$ cat src/rtl/anspwm_sched.sv
// anspwm_sched
//   Round-robin scheduler sharing one cascaded anspwm modulator chain among
//   NCH requesters. A granted requester's target is loaded into the cascade,
//   held for a programmable dwell, then completion is pulsed and the block
//   re-arbitrates.
//
// Ports
//   clk        system clock, rising edge
//   rst        asynchronous reset, active-low
//   en         1 = new grants allowed; 0 = finish current grant, then idle
//   dwell_cfg  RUN length in cycles, sampled in LOAD (0 behaves as 1)
//   req_valid  per-requester target valid
//   req_tgt    packed targets, requester i at [i*TW +: TW]
//   req_ready  one-hot accept pulse, LOAD cycle only
//   tgt_out    target driven to the cascade tgt_in
//   mod_clr    active-high cascade clear, asserted in LOAD
//   busy       1 in every state except IDLE
//   grant_id   index of the current or last grant
//   done       1-cycle pulse in DONE
//
// Build option
//   ANSPWM_SLEW_LIMIT_EN : tgt_out slews toward the target by at most STEP
//   per RUN cycle instead of jumping in LOAD; mod_clr is never asserted and
//   RUN ends only once the dwell has expired and tgt_out has arrived.
//
// state | meaning
// IDLE  | waiting for en && any req_valid
// LOAD  | handshake with winner, load target, clear cascade, load dwell
// RUN   | hold (or slew to) target until the dwell counter expires
// DONE  | completion pulse, advance round-robin pointer

module anspwm_sched #(
    parameter int NCH  = 4,
    parameter int TW   = 32,
    parameter int DW   = 16,
    parameter int STEP = 256
) (
    input  logic                     clk,
    input  logic                     rst,
    input  logic                     en,
    input  logic [DW-1:0]            dwell_cfg,
    input  logic [NCH-1:0]           req_valid,
    input  logic [NCH*TW-1:0]        req_tgt,
    output logic [NCH-1:0]           req_ready,
    output logic [TW-1:0]            tgt_out,
    output logic                     mod_clr,
    output logic                     busy,
    output logic [$clog2(NCH)-1:0]   grant_id,
    output logic                     done
);

    localparam int GW = $clog2(NCH);

    localparam logic [1:0] S_IDLE = 2'd0;
    localparam logic [1:0] S_LOAD = 2'd1;
    localparam logic [1:0] S_RUN  = 2'd2;
    localparam logic [1:0] S_DONE = 2'd3;

    if (NCH < 2 || NCH > 16 || STEP < 1) begin : g_param_check
        $error("anspwm_sched: NCH must be 2..16 and STEP >= 1");
    end

    logic [1:0]    state_q, state_d;
    logic [GW-1:0] rr_ptr_q, rr_ptr_d;
    logic [GW-1:0] grant_id_q, grant_id_d;
    logic [DW-1:0] dwell_q, dwell_d;
    logic [TW-1:0] tgt_out_q, tgt_out_d;

    logic          arb_found;
    logic [GW-1:0] arb_id;
    logic [GW:0]   arb_sum;
    logic [TW-1:0] sel_tgt;

    // Scan requesters starting at the round-robin pointer; first valid wins.
    always_comb begin
        arb_found = 1'b0;
        arb_id    = '0;
        arb_sum   = '0;
        for (int i = 0; i < NCH; i++) begin
            arb_sum = {1'b0, rr_ptr_q} + (GW+1)'(i);
            if (arb_sum >= (GW+1)'(NCH)) begin
                arb_sum = arb_sum - (GW+1)'(NCH);
            end
            if (!arb_found && req_valid[arb_sum[GW-1:0]]) begin
                arb_found = 1'b1;
                arb_id    = arb_sum[GW-1:0];
            end
        end
    end

    assign sel_tgt = req_tgt[grant_id_q*TW +: TW];

`ifdef ANSPWM_SLEW_LIMIT_EN
    logic [TW-1:0] target_q, target_d;
    logic [TW:0]   slew_diff;
    logic [TW:0]   slew_neg;
    logic [TW-1:0] slew_mag;
    logic [TW-1:0] slew_step;
    logic [TW-1:0] slew_next;

    // One extra bit keeps the sign so a downward move never wraps.
    always_comb begin
        slew_diff = {1'b0, target_q} - {1'b0, tgt_out_q};
        slew_neg  = (TW+1)'(0) - slew_diff;
        slew_mag  = slew_diff[TW] ? slew_neg[TW-1:0] : slew_diff[TW-1:0];
        slew_step = (slew_mag > TW'(STEP)) ? TW'(STEP) : slew_mag;
        slew_next = slew_diff[TW] ? (tgt_out_q - slew_step) : (tgt_out_q + slew_step);
    end
`endif

    always_comb begin
        state_d    = state_q;
        rr_ptr_d   = rr_ptr_q;
        grant_id_d = grant_id_q;
        dwell_d    = dwell_q;
        tgt_out_d  = tgt_out_q;
`ifdef ANSPWM_SLEW_LIMIT_EN
        target_d   = target_q;
`endif
        case (state_q)
            S_IDLE: begin
                if (en && arb_found) begin
                    state_d    = S_LOAD;
                    grant_id_d = arb_id;
                end
            end
            S_LOAD: begin
                state_d = S_RUN;
                dwell_d = (dwell_cfg == '0) ? '0 : (dwell_cfg - DW'(1));
`ifdef ANSPWM_SLEW_LIMIT_EN
                target_d = sel_tgt;
`else
                tgt_out_d = sel_tgt;
`endif
            end
            S_RUN: begin
`ifdef ANSPWM_SLEW_LIMIT_EN
                if (dwell_q == '0 && tgt_out_q == target_q) begin
                    state_d = S_DONE;
                end else begin
                    if (dwell_q != '0) begin
                        dwell_d = dwell_q - DW'(1);
                    end
                    tgt_out_d = slew_next;
                end
`else
                if (dwell_q == '0) begin
                    state_d = S_DONE;
                end else begin
                    dwell_d = dwell_q - DW'(1);
                end
`endif
            end
            default: begin
                state_d  = S_IDLE;
                rr_ptr_d = (grant_id_q == GW'(NCH-1)) ? '0 : (grant_id_q + GW'(1));
            end
        endcase
    end

    always_ff @(posedge clk or negedge rst) begin
        if (!rst) begin
            state_q    <= S_IDLE;
            rr_ptr_q   <= '0;
            grant_id_q <= '0;
            dwell_q    <= '0;
            tgt_out_q  <= '0;
        end else begin
            state_q    <= state_d;
            rr_ptr_q   <= rr_ptr_d;
            grant_id_q <= grant_id_d;
            dwell_q    <= dwell_d;
            tgt_out_q  <= tgt_out_d;
        end
    end

`ifdef ANSPWM_SLEW_LIMIT_EN
    always_ff @(posedge clk or negedge rst) begin
        if (!rst) begin
            target_q <= '0;
        end else begin
            target_q <= target_d;
        end
    end

    // The cascade is never cleared when slewing; it tracks tgt_out smoothly.
    assign mod_clr = 1'b0;
`else
    assign mod_clr = (state_q == S_LOAD);
`endif

    assign req_ready = (state_q == S_LOAD) ? (NCH'(1) << grant_id_q) : '0;
    assign tgt_out   = tgt_out_q;
    assign busy      = (state_q != S_IDLE);
    assign grant_id  = grant_id_q;
    assign done      = (state_q == S_DONE);

endmodule

$ cat config.mk
export PLATFORM = ihp-sg13g2
export DESIGN_NAME = anspwm_sched
export DESIGN_NICKNAME = d
export VERILOG_FILES = /design/src/rtl/anspwm_sched.sv
export SDC_FILE = /design/constraint.sdc
export NUM_CORES = 1
export LEC_CHECK = 0
export BUFFER_PORTS_ARGS = -buffer_cell sg13g2_buf_2
export CAP_MARGIN = 5
export CORE_UTILIZATION = 54
export CTS_BUF_LIST = sg13g2_buf_2 sg13g2_buf_4 sg13g2_buf_8
export DETAILED_ROUTE_END_ITERATION = 8
export PLACE_DENSITY_LB_ADDON = 0.12
export SYNTH_ARGS = -nofsm -noshare
export SYNTH_HDL_FRONTEND = slang
export SYNTH_SLANG_ARGS = --single-unit
export TNS_END_PERCENT = 1
$ cat constraint.sdc
create_clock -name clk -period 3.7 [get_ports clk]
set_clock_uncertainty 0.05 [all_clocks]
set_input_delay 0.37 -clock clk [delete_from_list [all_inputs] [get_ports clk]]
set_output_delay 0.37 -clock clk [all_outputs]
set_load 0.02 [all_outputs]
==> results of run 1 <==
## worst max-delay path by stage
stage | start | endpoint | cells after the start
6_report | state_q[1]$_DFFE_PN0P_ | req_ready[2] | 6
5_1_grt | state_q[1]$_DFFE_PN0P_ | req_ready[2] | 6
4_1_cts | state_q[1]$_DFFE_PN0P_ | req_ready[2] | 6
3_5_place_dp | grant_id[1]$_DFFE_PN0P_ | tgt_out[23]$_DFFE_PN0P_ | 5
3_3_place_gp | dwell_cfg[0] | dwell_q[13]$_DFFE_PN0P_ | 7
2_1_floorplan | dwell_cfg[1] | dwell_q[14]$_DFFE_PN0P_ | 6
## layout make-up
class	count	area (sq um)	area share
multi-input combinational	246	3610	0.427
clock inverter	2	10.9	0.00129
timing repair buffer	223	1970	0.233
inverter	14	78.0	0.00925
clock buffer	9	131	0.0155
sequential	54	2650	0.314
## cells by family (layout without fill, tap and decap cells)
family,after synthesis,count (layout),synth area share
AO/OA/AOI/OAI,63,63,0.0977
XOR/XNOR,9,9,0.0199
buffers and inverters,39,248,0.0462
flip-flops,54,54,0.404
multiplexers,67,67,0.284
AND/OR/NAND/NOR,107,107,0.149
## cells in the mapped netlist (3+ instances only)
cell      instances
a21o_1            4
a21oi_1          17
a221oi_1          7
a22oi_1           9
and2_1            6
buf_1            20
dfrbpq_1         54
inv_1            13
mux2_1           33
mux4_1           32
nand2_1          18
nand2b_1          8
nand3_1           8
nand4_1           7
nor2_1           21
nor2_2            3
nor2b_1           6
nor3_1           14
o21ai_1          26
or2_1             5
xnor2_1           4
xor2_1            5
## stage by stage
| step | total power [W] | instances | setup WS, ns |
|---|---|---|---|
| 6_report | 0.00286 | 548 | 1.87 |
| 5_1_grt | 0.00301 | 548 | 1.72 |
| 4_1_cts | 0.00287 | 548 | 1.84 |
| 3_5_place_dp | 0.00265 | 537 | 1.94 |
| 3_3_place_gp | 0.00262 | 537 | 1.98 |
| 2_1_floorplan | 0.00226 | 339 | 2.25 |
## layer usage
metal | up-vias | GRT usage | routed length [um] | share of wire
Metal1 | 1762 | - | - | -
Metal4 | 0 | 0 | 351 | 0.021
Metal2 | 1575 | 0.287 | 9440 | 0.55
Metal3 | 67 | 0.160 | 7290 | 0.43
Metal5 | - | 0 | 0 | 0
## sequential cells by signal (all words and copies together), names as in the netlist
name      count
tgt_out      32
grant_id      2
dwell_q      16
rr_ptr_q      2
state_q       2
## power by group through the flow
stage / combinational (W) / clock, W / sequential, W
6_report: 0.00132 / 0.000217 / 0.00132
5_1_grt: 0.00142 / 0.000240 / 0.00135
4_1_cts: 0.00133 / 0.000222 / 0.00132
3_5_place_dp: 0.00132 / 0 / 0.00133
3_3_place_gp: 0.00130 / 0 / 0.00132
2_1_floorplan: 0.000871 / 0 / 0.00139
## worst max-delay path: stages (launching register included)
cell and delay [ns]:
dfrbpq_1 0.26, inv_2 0.05, nand2_1 0.14, inv_1 0.22
buf_1 0.23, and3_1 0.17, buf_2 0.11
==> flow_summary.toml, run 1 <==
[drt]
dr_total_vias = 3404
dr.pass1.iters = 4
vias_per_cell = 6.21
drt-initial-drc-count = 239
post_drt_wl_per_cell_um = 31.2
drtAntennaViolNets = 0
post-route-drc-count = 0
postRouteWirelength_um = 17100

[synthesis]
syn_nets = 490
ys_top_cells_by_area = "dfrbpq_1, mux4_1, mux2_1"
postSynthAreaPerCell_sq_um = 19.3
syn-instance-count = 339
netlist.area_leader.share = 0.404
synth.yosys.warnings = 1
synth.ff_latch_count = 54
dominantRegCellSynth = "dfrbpq_1"
synth_largest_area_cell = "dfrbpq_1"
yosysSeqAreaShare = 0.404
synth.cell_area_sq_um = 6550
ys_types = 34

[cells_and_area]
antenna-diode-count = 0
post_route_cells_drive_above_1_share = 0.383
layout.cells.most_common = "buf_2"
mostFrequentLayoutCells = "buf_2, dfrbpq_1, mux2_1"
post_route_cell_area_sq_um = 8440
final_util = 0.728
final.fill_count = 536
final_net_count = 699
syn_to_final_growth_pct = 28.7

[sta]
fanout_violations = 0
finalSetupViolCount = 0
max_slew_margin = 0.833
fin_crit_sh = 0.494
fin_worst_hold_slack_ns = 0.260
rsz0062_at_grt = "false"
finalMaxSlewViolations = 0
worst_pin_slew_ns = 0.420
final_period_minus_worst_setup_slack_ns = 1.83
report.final.hold_viol_count = 0
tns_ns = 0
timing.fmax_mhz = 547

[power]
leakagePower_nw = 254
share_seq_of_total_power = 0.462
power_density_nw_per_um2 = 340
clkPwrFrac = 0.076
netSwitchingFraction = 0.309
power.combinational.fraction = 0.462
peak_ir_drop_on_the_vdd_network_uv = 2960
netSwitchingPower_w = 0.000885
cell_internal_pwr_w = 0.00198

[critical_path]
criticalPathCategory = "reg2out"
cp_max_fo = 8
timing.critical_path.arrival_ns = 1.41
start_kind = "register"
cp_data_required_time_ns = 3.28
r2r.worst_path.cells = 6
r2r_setup_slk_ns = 1.95
critical_path.reg2reg.endpoint = "dwell_q[5]$_DFFE_PN0P_"
worst_setup_path_end_kind = "output pin"
timing.rr.start = "dwell_q[0]$_DFFE_PN0P_"

[min_path]
hold-path-endpoint = "dwell_q[4]$_DFFE_PN0P_"
timing.hold.worst.start = "dwell_q[4]$_DFFE_PN0P_"
hold_path_cell_cnt = 2
min_path_type = "reg2reg"

[cts]
cts_buffers = 9
ctsHtreeMaxLevel = 3
post_cts_resize_count = 0
clkLatencyLatePin_ns = 0.23
cts_post_setup_buffers_inserted = 0
worst_setup_hold_path_clk_slew_ns = 0.05
clock_tree.root_cell = "buf_4"
post_cts_hold_buffer_count = 0
clock_tree.buffer_depth = 2
clock_sinks = 54
cts_tree = "built"

[flow_run]
maxCapViolCount = 0

[placed_design]
place.gp.congestion = 0.608
dpl-instance-area_sq_um = 8290
port-buffer-count = 191
detailed_place_hpwl_um = 14500

[grt]
grt_first_pass_wirelength_um = 25500
grt_pass1_vias = 3526
grt_overflow_total = 0
antenna_violations_before_repair = 0
grt_start_max_net_pins = 9
gr-usage-all-layers = 0.108

[floorplanning]
core_sq_um = 11600
start_util = 0.566
n_tap_cell = 0
placement_rows = 28
top_ports = 192
design.die.area_sq_um = 21100
fp.dieH_um = 145
die_w_um = 145

[status]
run_status = "completed"
Power figures use the tool's default switching activity.
==> run 2, diff against run 1 <==
--- a/config.mk
+++ b/config.mk
@@ -7,7 +7,7 @@
 export LEC_CHECK = 0
 export BUFFER_PORTS_ARGS = -buffer_cell sg13g2_buf_2
 export CAP_MARGIN = 5
-export CORE_UTILIZATION = 54
+export CORE_UTILIZATION = 50
 export CTS_BUF_LIST = sg13g2_buf_2 sg13g2_buf_4 sg13g2_buf_8
 export DETAILED_ROUTE_END_ITERATION = 8
 export PLACE_DENSITY_LB_ADDON = 0.12
==> constraint.sdc (replaced) <==
create_clock -name clk -period 1.8 [get_ports clk]
set_clock_uncertainty 0.05 [all_clocks]
set_input_delay 0.18 -clock clk [delete_from_list [all_inputs] [get_ports clk]]
set_output_delay 0.18 -clock clk [all_outputs]
set_load 0.02 [all_outputs]
==> run 2 against run 1 <==
  * Critical path depth is the same
  * Sequential power is 110% higher
  * Clock-buffer cell count unchanged
  * Routed wire length rose by 1.5%
  * Critical endpoint is now dwell_q[12]$_DFFE_PN0P_
  * Largest cell class unchanged
  * Highest routed layer unchanged
==> flow_summary.toml, run 2 (synthesis results as in run 1) <==
[status]
run_status = "completed"

[placed_design]
place.detailed.instances = 546
detailed_place_hpwl_um = 15000
place.gp.congestion = 0.492
port-buffer-count = 191
place_worst_setup_slack_ns = 0.240

[floorplanning]
die_w_um = 149
top_ports = 192
placement_rows = 29
design.die.area_sq_um = 22300
fp.dieH_um = 149
core_sq_um = 12500
start_util = 0.526
n_tap_cell = 0

[critical_path]
r2r_setup_slk_ns = 0.24
total_buffers_and_inverters_traversed_by_the_critical_path = 0
r2r.worst_path.cells = 6
crit_start = "dwell_q[0]$_DFFE_PN0P_"
cp_data_required_time_ns = 1.86
cp_max_fo = 5
timing.critical_path.max_delay_family = "compound AO/OA/AOI/OAI gates"
path_cells = "nor4_2 > nand4_1 > o21ai_1 > a21oi_1 > a221oi_1 > a21oi_1"
critical_path.reg2reg.endpoint = "dwell_q[12]$_DFFE_PN0P_"
timing.rr.start = "dwell_q[0]$_DFFE_PN0P_"
criticalPathCategory = "reg2reg"
timing.critical_path.arrival_ns = 1.62
worst_setup_path_end_kind = "register"
cpMaxStageDelayCell = "o21ai_1"
worst_path_most_repeated_cell = "a21oi_1"
slowest_delay_ns = 0.36
start_kind = "register"
cp.depth = 6

[grt]
grt_pass1_vias = 3534
grt_start_max_net_pins = 9
grt_first_pass_wirelength_um = 25600
grt_overflow_total = 0
gr-usage-all-layers = 0.102
antenna_violations_before_repair = 0

[sta]
final_period_minus_worst_setup_slack_ns = 1.56
timing.fmax_mhz = 643
finalMaxSlewViolations = 0
rsz0062_at_grt = "false"
fin_crit_sh = 0.864
report.final.hold_viol_count = 0
finalSetupViolCount = 0
worst_pin_slew_ns = 0.343
fin_ws_ns = 0.244
fanout_violations = 0
tns_ns = 0
max_slew_margin = 0.863

[cts]
worst_setup_hold_path_clk_slew_ns = 0.05
clkLatencyLatePin_ns = 0.23
cts_buffers = 9
ctsHtreeMaxLevel = 3
cts_tree = "built"
clock_tree.root_cell = "buf_4"
post_cts_resize_count = 0
clock_tree.buffer_depth = 2
clock_sinks = 54
post_cts_hold_buffer_count = 0
cts_post_setup_buffers_inserted = 0

[drt]
post_drt_wl_per_cell_um = 31.1
vias_per_cell = 6.21
drtAntennaViolNets = 0
drt-initial-drc-count = 191
dr_total_vias = 3458
postRouteWirelength_um = 17300
dr.pass1.iters = 4
post-route-drc-count = 0

[cells_and_area]
mostFrequentLayoutCells = "buf_2, dfrbpq_1, buf_1"
final_net_count = 708
post_route_cells_drive_above_1_share = 0.382
stdcell_count = 557
antenna-diode-count = 0
syn_to_final_growth_pct = 29.9
final_util = 0.683
layout.cells.most_common = "buf_2"
largest_reg_flops = 32

[power]
leakagePower_nw = 299
power_density_nw_per_um2 = 694
peak_ir_drop_on_the_vdd_network_uv = 8270

[flow_run]
maxCapViolCount = 0

[min_path]
min_path_type = "in2async"
[run 2: cell types whose count changed in the layout (fill, tap and decap cells not counted), sizes merged]
cell  before  now
buf      232  241
[run 2: per-stage QoR]
step                area [sq um]  hold WS (ns)  total power [W]
CTS                         8510        0.0958          0.00592
global placement            8370         0.232          0.00541
detailed placement          8370         0.235          0.00548
global route                8510        0.0870          0.00624
floorplan                   6550         0.220          0.00465
finish                      8510         0.104          0.00591
[run 2: worst max path at each step]
stage / to / slack (ns)
6_report: dwell_q[12]$_DFFE_PN0P_ / 0.24
5_1_grt: dwell_q[12]$_DFFE_PN0P_ / 0.09
4_1_cts: dwell_q[12]$_DFFE_PN0P_ / 0.25
3_5_place_dp: dwell_q[14]$_DFFE_PN0P_ / 0.24
3_3_place_gp: dwell_q[14]$_DFFE_PN0P_ / 0.28
2_1_floorplan: tgt_out[0]$_DFFE_PN0P_ / 0.38
[run 2: area by class of cell]
class | instances | area [sq um]
inverters | 14 | 78.0
clock inverters | 2 | 10.9
flip-flops and latches | 54 | 2650
fillers | 625 | 3960
clock buffers | 9 | 131
repair buffers | 232 | 2040
multi-input cells | 246 | 3610
[run 2: routing by layer]
| metal | routed length [um] | GRT usage | vias to the layer above | part of all wire |
|---|---|---|---|---|
| Metal1 | - | - | 1779 | - |
| Metal2 | 9680 | 0.272 | 1611 | 0.56 |
| Metal3 | 7280 | 0.150 | 68 | 0.42 |
| Metal4 | 376 | 0 | 0 | 0.022 |
| Metal5 | 0 | 0 | - | 0 |
[run 2: where the power goes]
group	internal, W	switching, W	total (W)
registers	0.00245	0.000277	0.00272
logic	0.00145	0.00129	0.00275
clock network	0.000188	0.000248	0.000436
==> run 3, diff against run 2 <==
==> config.mk (replaced) <==
export PLATFORM = ihp-sg13g2
export DESIGN_NAME = anspwm_sched
export DESIGN_NICKNAME = d
export VERILOG_FILES = /design/src/rtl/anspwm_sched.sv
export SDC_FILE = /design/constraint.sdc
export NUM_CORES = 1
export LEC_CHECK = 0
export CAP_MARGIN = 5
export CORE_UTILIZATION = 65
export CTS_BUF_LIST = sg13g2_buf_2 sg13g2_buf_4 sg13g2_buf_8
export DETAILED_ROUTE_END_ITERATION = 8
export DONT_BUFFER_PORTS = 1
export PLACE_DENSITY = 0.86
export SYNTH_ARGS = -nofsm -noshare
export SYNTH_HDL_FRONTEND = slang
export SYNTH_SLANG_ARGS = --single-unit
export TNS_END_PERCENT = 1
==> run 3 against run 2 <==
  * Worst setup slack got worse by 0.061 ns
  * Highest routed layer unchanged
  * Worst hold slack got worse by 0.10 ns
  * Power shrank 6.1%
  * Critical path type is now reg2out
==> flow_summary.toml, run 3 (synthesis results as in run 1) <==
[sta]
report.final.hold_viol_count = 0
fin_worst_hold_slack_ns = 0.000636
final_period_minus_worst_setup_slack_ns = 1.62
fin_crit_sh = 0.898
fanout_violations = 0
fin_ws_ns = 0.183
tns_ns = 0
timing.fmax_mhz = 618
rsz0062_at_grt = "false"
worst_pin_slew_ns = 0.346
max_slew_margin = 0.862
finalSetupViolCount = 0
finalMaxSlewViolations = 0

[grt]
grt_first_pass_wirelength_um = 22000
antenna_violations_before_repair = 0
metal4_resource_use_gr = 0
grt.metal2_usage = 0.295
grt_pass1_vias = 2759
grt_overflow_total = 0
gr-usage-all-layers = 0.110
grt.busiest_layer = "Metal2"
grt.metal3_usage = 0.161
grt_start_max_net_pins = 55

[drt]
vias_per_cell = 7.94
dr.pass1.iters = 5
post_drt_wl_per_cell_um = 43.0
dr_total_vias = 2827
postRouteWirelength_um = 15300
drt-initial-drc-count = 275
drtAntennaViolNets = 0
post-route-drc-count = 0

[critical_path]
r2r.worst_path.cells = 6
start_kind = "register"
criticalPathCategory = "reg2out"
critical_path.reg2reg.endpoint = "dwell_q[5]$_DFFE_PN0P_"
cp_data_required_time_ns = 1.57
timing.rr.start = "dwell_q[1]$_DFFE_PN0P_"
crit_start = "state_q[1]$_DFFE_PN0P_"
r2r_setup_slk_ns = 0.27
cpMaxStageDelayCell = "inv_1"
path_cells = "inv_2 > nand2_1 > inv_1 > buf_1 > buf_1 > buf_1"
cp_max_fo = 7
cp-endpoint = "mod_clr"
slowest_delay_ns = 0.22
worst_setup_path_end_kind = "output pin"
timing.critical_path.arrival_ns = 1.39
worst_path_most_repeated_cell = "buf_1"

[cells_and_area]
largest_reg_flops = 32
post_route_cells_drive_above_1_share = 0.0674
mostFrequentLayoutCells = "dfrbpq_1, mux2_1, mux4_1"
syn_to_final_growth_pct = 2.74
layout.cells.most_common = "dfrbpq_1"
post_route_cell_area_sq_um = 6730
final_net_count = 507
final_util = 0.686
antenna-diode-count = 0

[floorplanning]
design.die.area_sq_um = 18300
core_sq_um = 9810
n_tap_cell = 0
die_w_um = 135
start_util = 0.668
placement_rows = 26
top_ports = 192
fp.dieH_um = 135

[cts]
cts_buffers = 9
ctsHtreeMaxLevel = 3
cts_tree = "built"
clock_sinks = 54
clock_tree.buffer_depth = 2
clkLatencyLatePin_ns = 0.23
worst_setup_hold_path_clk_slew_ns = 0.05
clock_tree.root_cell = "buf_4"

[power]
power_density_nw_per_um2 = 823
peak_ir_drop_on_the_vdd_network_uv = 8070
leakagePower_nw = 239

[placed_design]
dpl-instance-area_sq_um = 6580
detailed_place_hpwl_um = 12900
place.gp.congestion = 0.500
place_worst_setup_slack_ns = 0.291
port-buffer-count = 0

[status]
run_status = "completed"

[min_path]
min_path_type = "in2async"

[flow_run]
maxCapViolCount = 0
[run 3: critical path, delay by kind of cell, from the launching register on]
kind | cells | cell delay, ns
buffers and inverters | 5 | 0.75
DFF | 1 | 0.20
and+or+nand+nor | 1 | 0.20
[run 3: report_power, final]
| part | total (W) | internal, W | switching [W] |
|---|---|---|---|
| Combinational | 0.00208 | 0.00118 | 0.000905 |
| Clock | 0.000435 | 0.000188 | 0.000247 |
| Sequential | 0.00302 | 0.00245 | 0.000573 |
| Total | 0.00554 | 0.00382 | 0.00173 |
[run 3: routing by layer]
metal	routed length, um	share of wire	vias up
Metal5	0	0	-
Metal4	640	0.042	0
Metal3	6570	0.43	113
Metal2	8080	0.53	1338
Metal1	-	-	1376
[run 3: area by class of cell]
| type | instances | area [sq um] |
|---|---|---|
| Clock buffer | 9 | 131 |
| Clock inverter | 2 | 10.9 |
| Fill cell | 414 | 3080 |
| Inverter | 14 | 78.0 |
| Multi-Input combinational cell | 246 | 3610 |
| Sequential cell | 54 | 2650 |
| Timing Repair Buffer | 31 | 263 |
[run 3: worst min-delay path by stage]
stage / from / depth (start not counted) / end / slack, ns
6_report: rst / 0 / tgt_out[4]$_DFFE_PN0P_ / 0.0006
3_3_place_gp: dwell_q[4]$_DFFE_PN0P_ / 2 / dwell_q[4]$_DFFE_PN0P_ / 0.23
3_5_place_dp: rst / 0 / tgt_out[6]$_DFFE_PN0P_ / 0.25
4_1_cts: rst / 0 / tgt_out[6]$_DFFE_PN0P_ / 0.003
5_1_grt: rst / 0 / tgt_out[10]$_DFFE_PN0P_ / -0.02
2_1_floorplan: dwell_q[4]$_DFFE_PN0P_ / 2 / dwell_q[4]$_DFFE_PN0P_ / 0.22
[run 3: what timing repair did]
| action | 4_1_cts | 5_1_grt |
|---|---|---|
| hold buffers | 0 | 1 |
| setup buffers | 0 | 0 |
| endpoints found under the hold margin | 0 | 2 |
| resized for setup | 0 | 0 |
| setup endpoints to repair | 0 | 0 |
[run 3: stage by stage]
step	std cells	power, W
2_1_floorplan	339	0.00465
3_3_place_gp	344	0.00498
3_5_place_dp	344	0.00509
4_1_cts	355	0.00552
5_1_grt	356	0.00580
6_report	356	0.00554
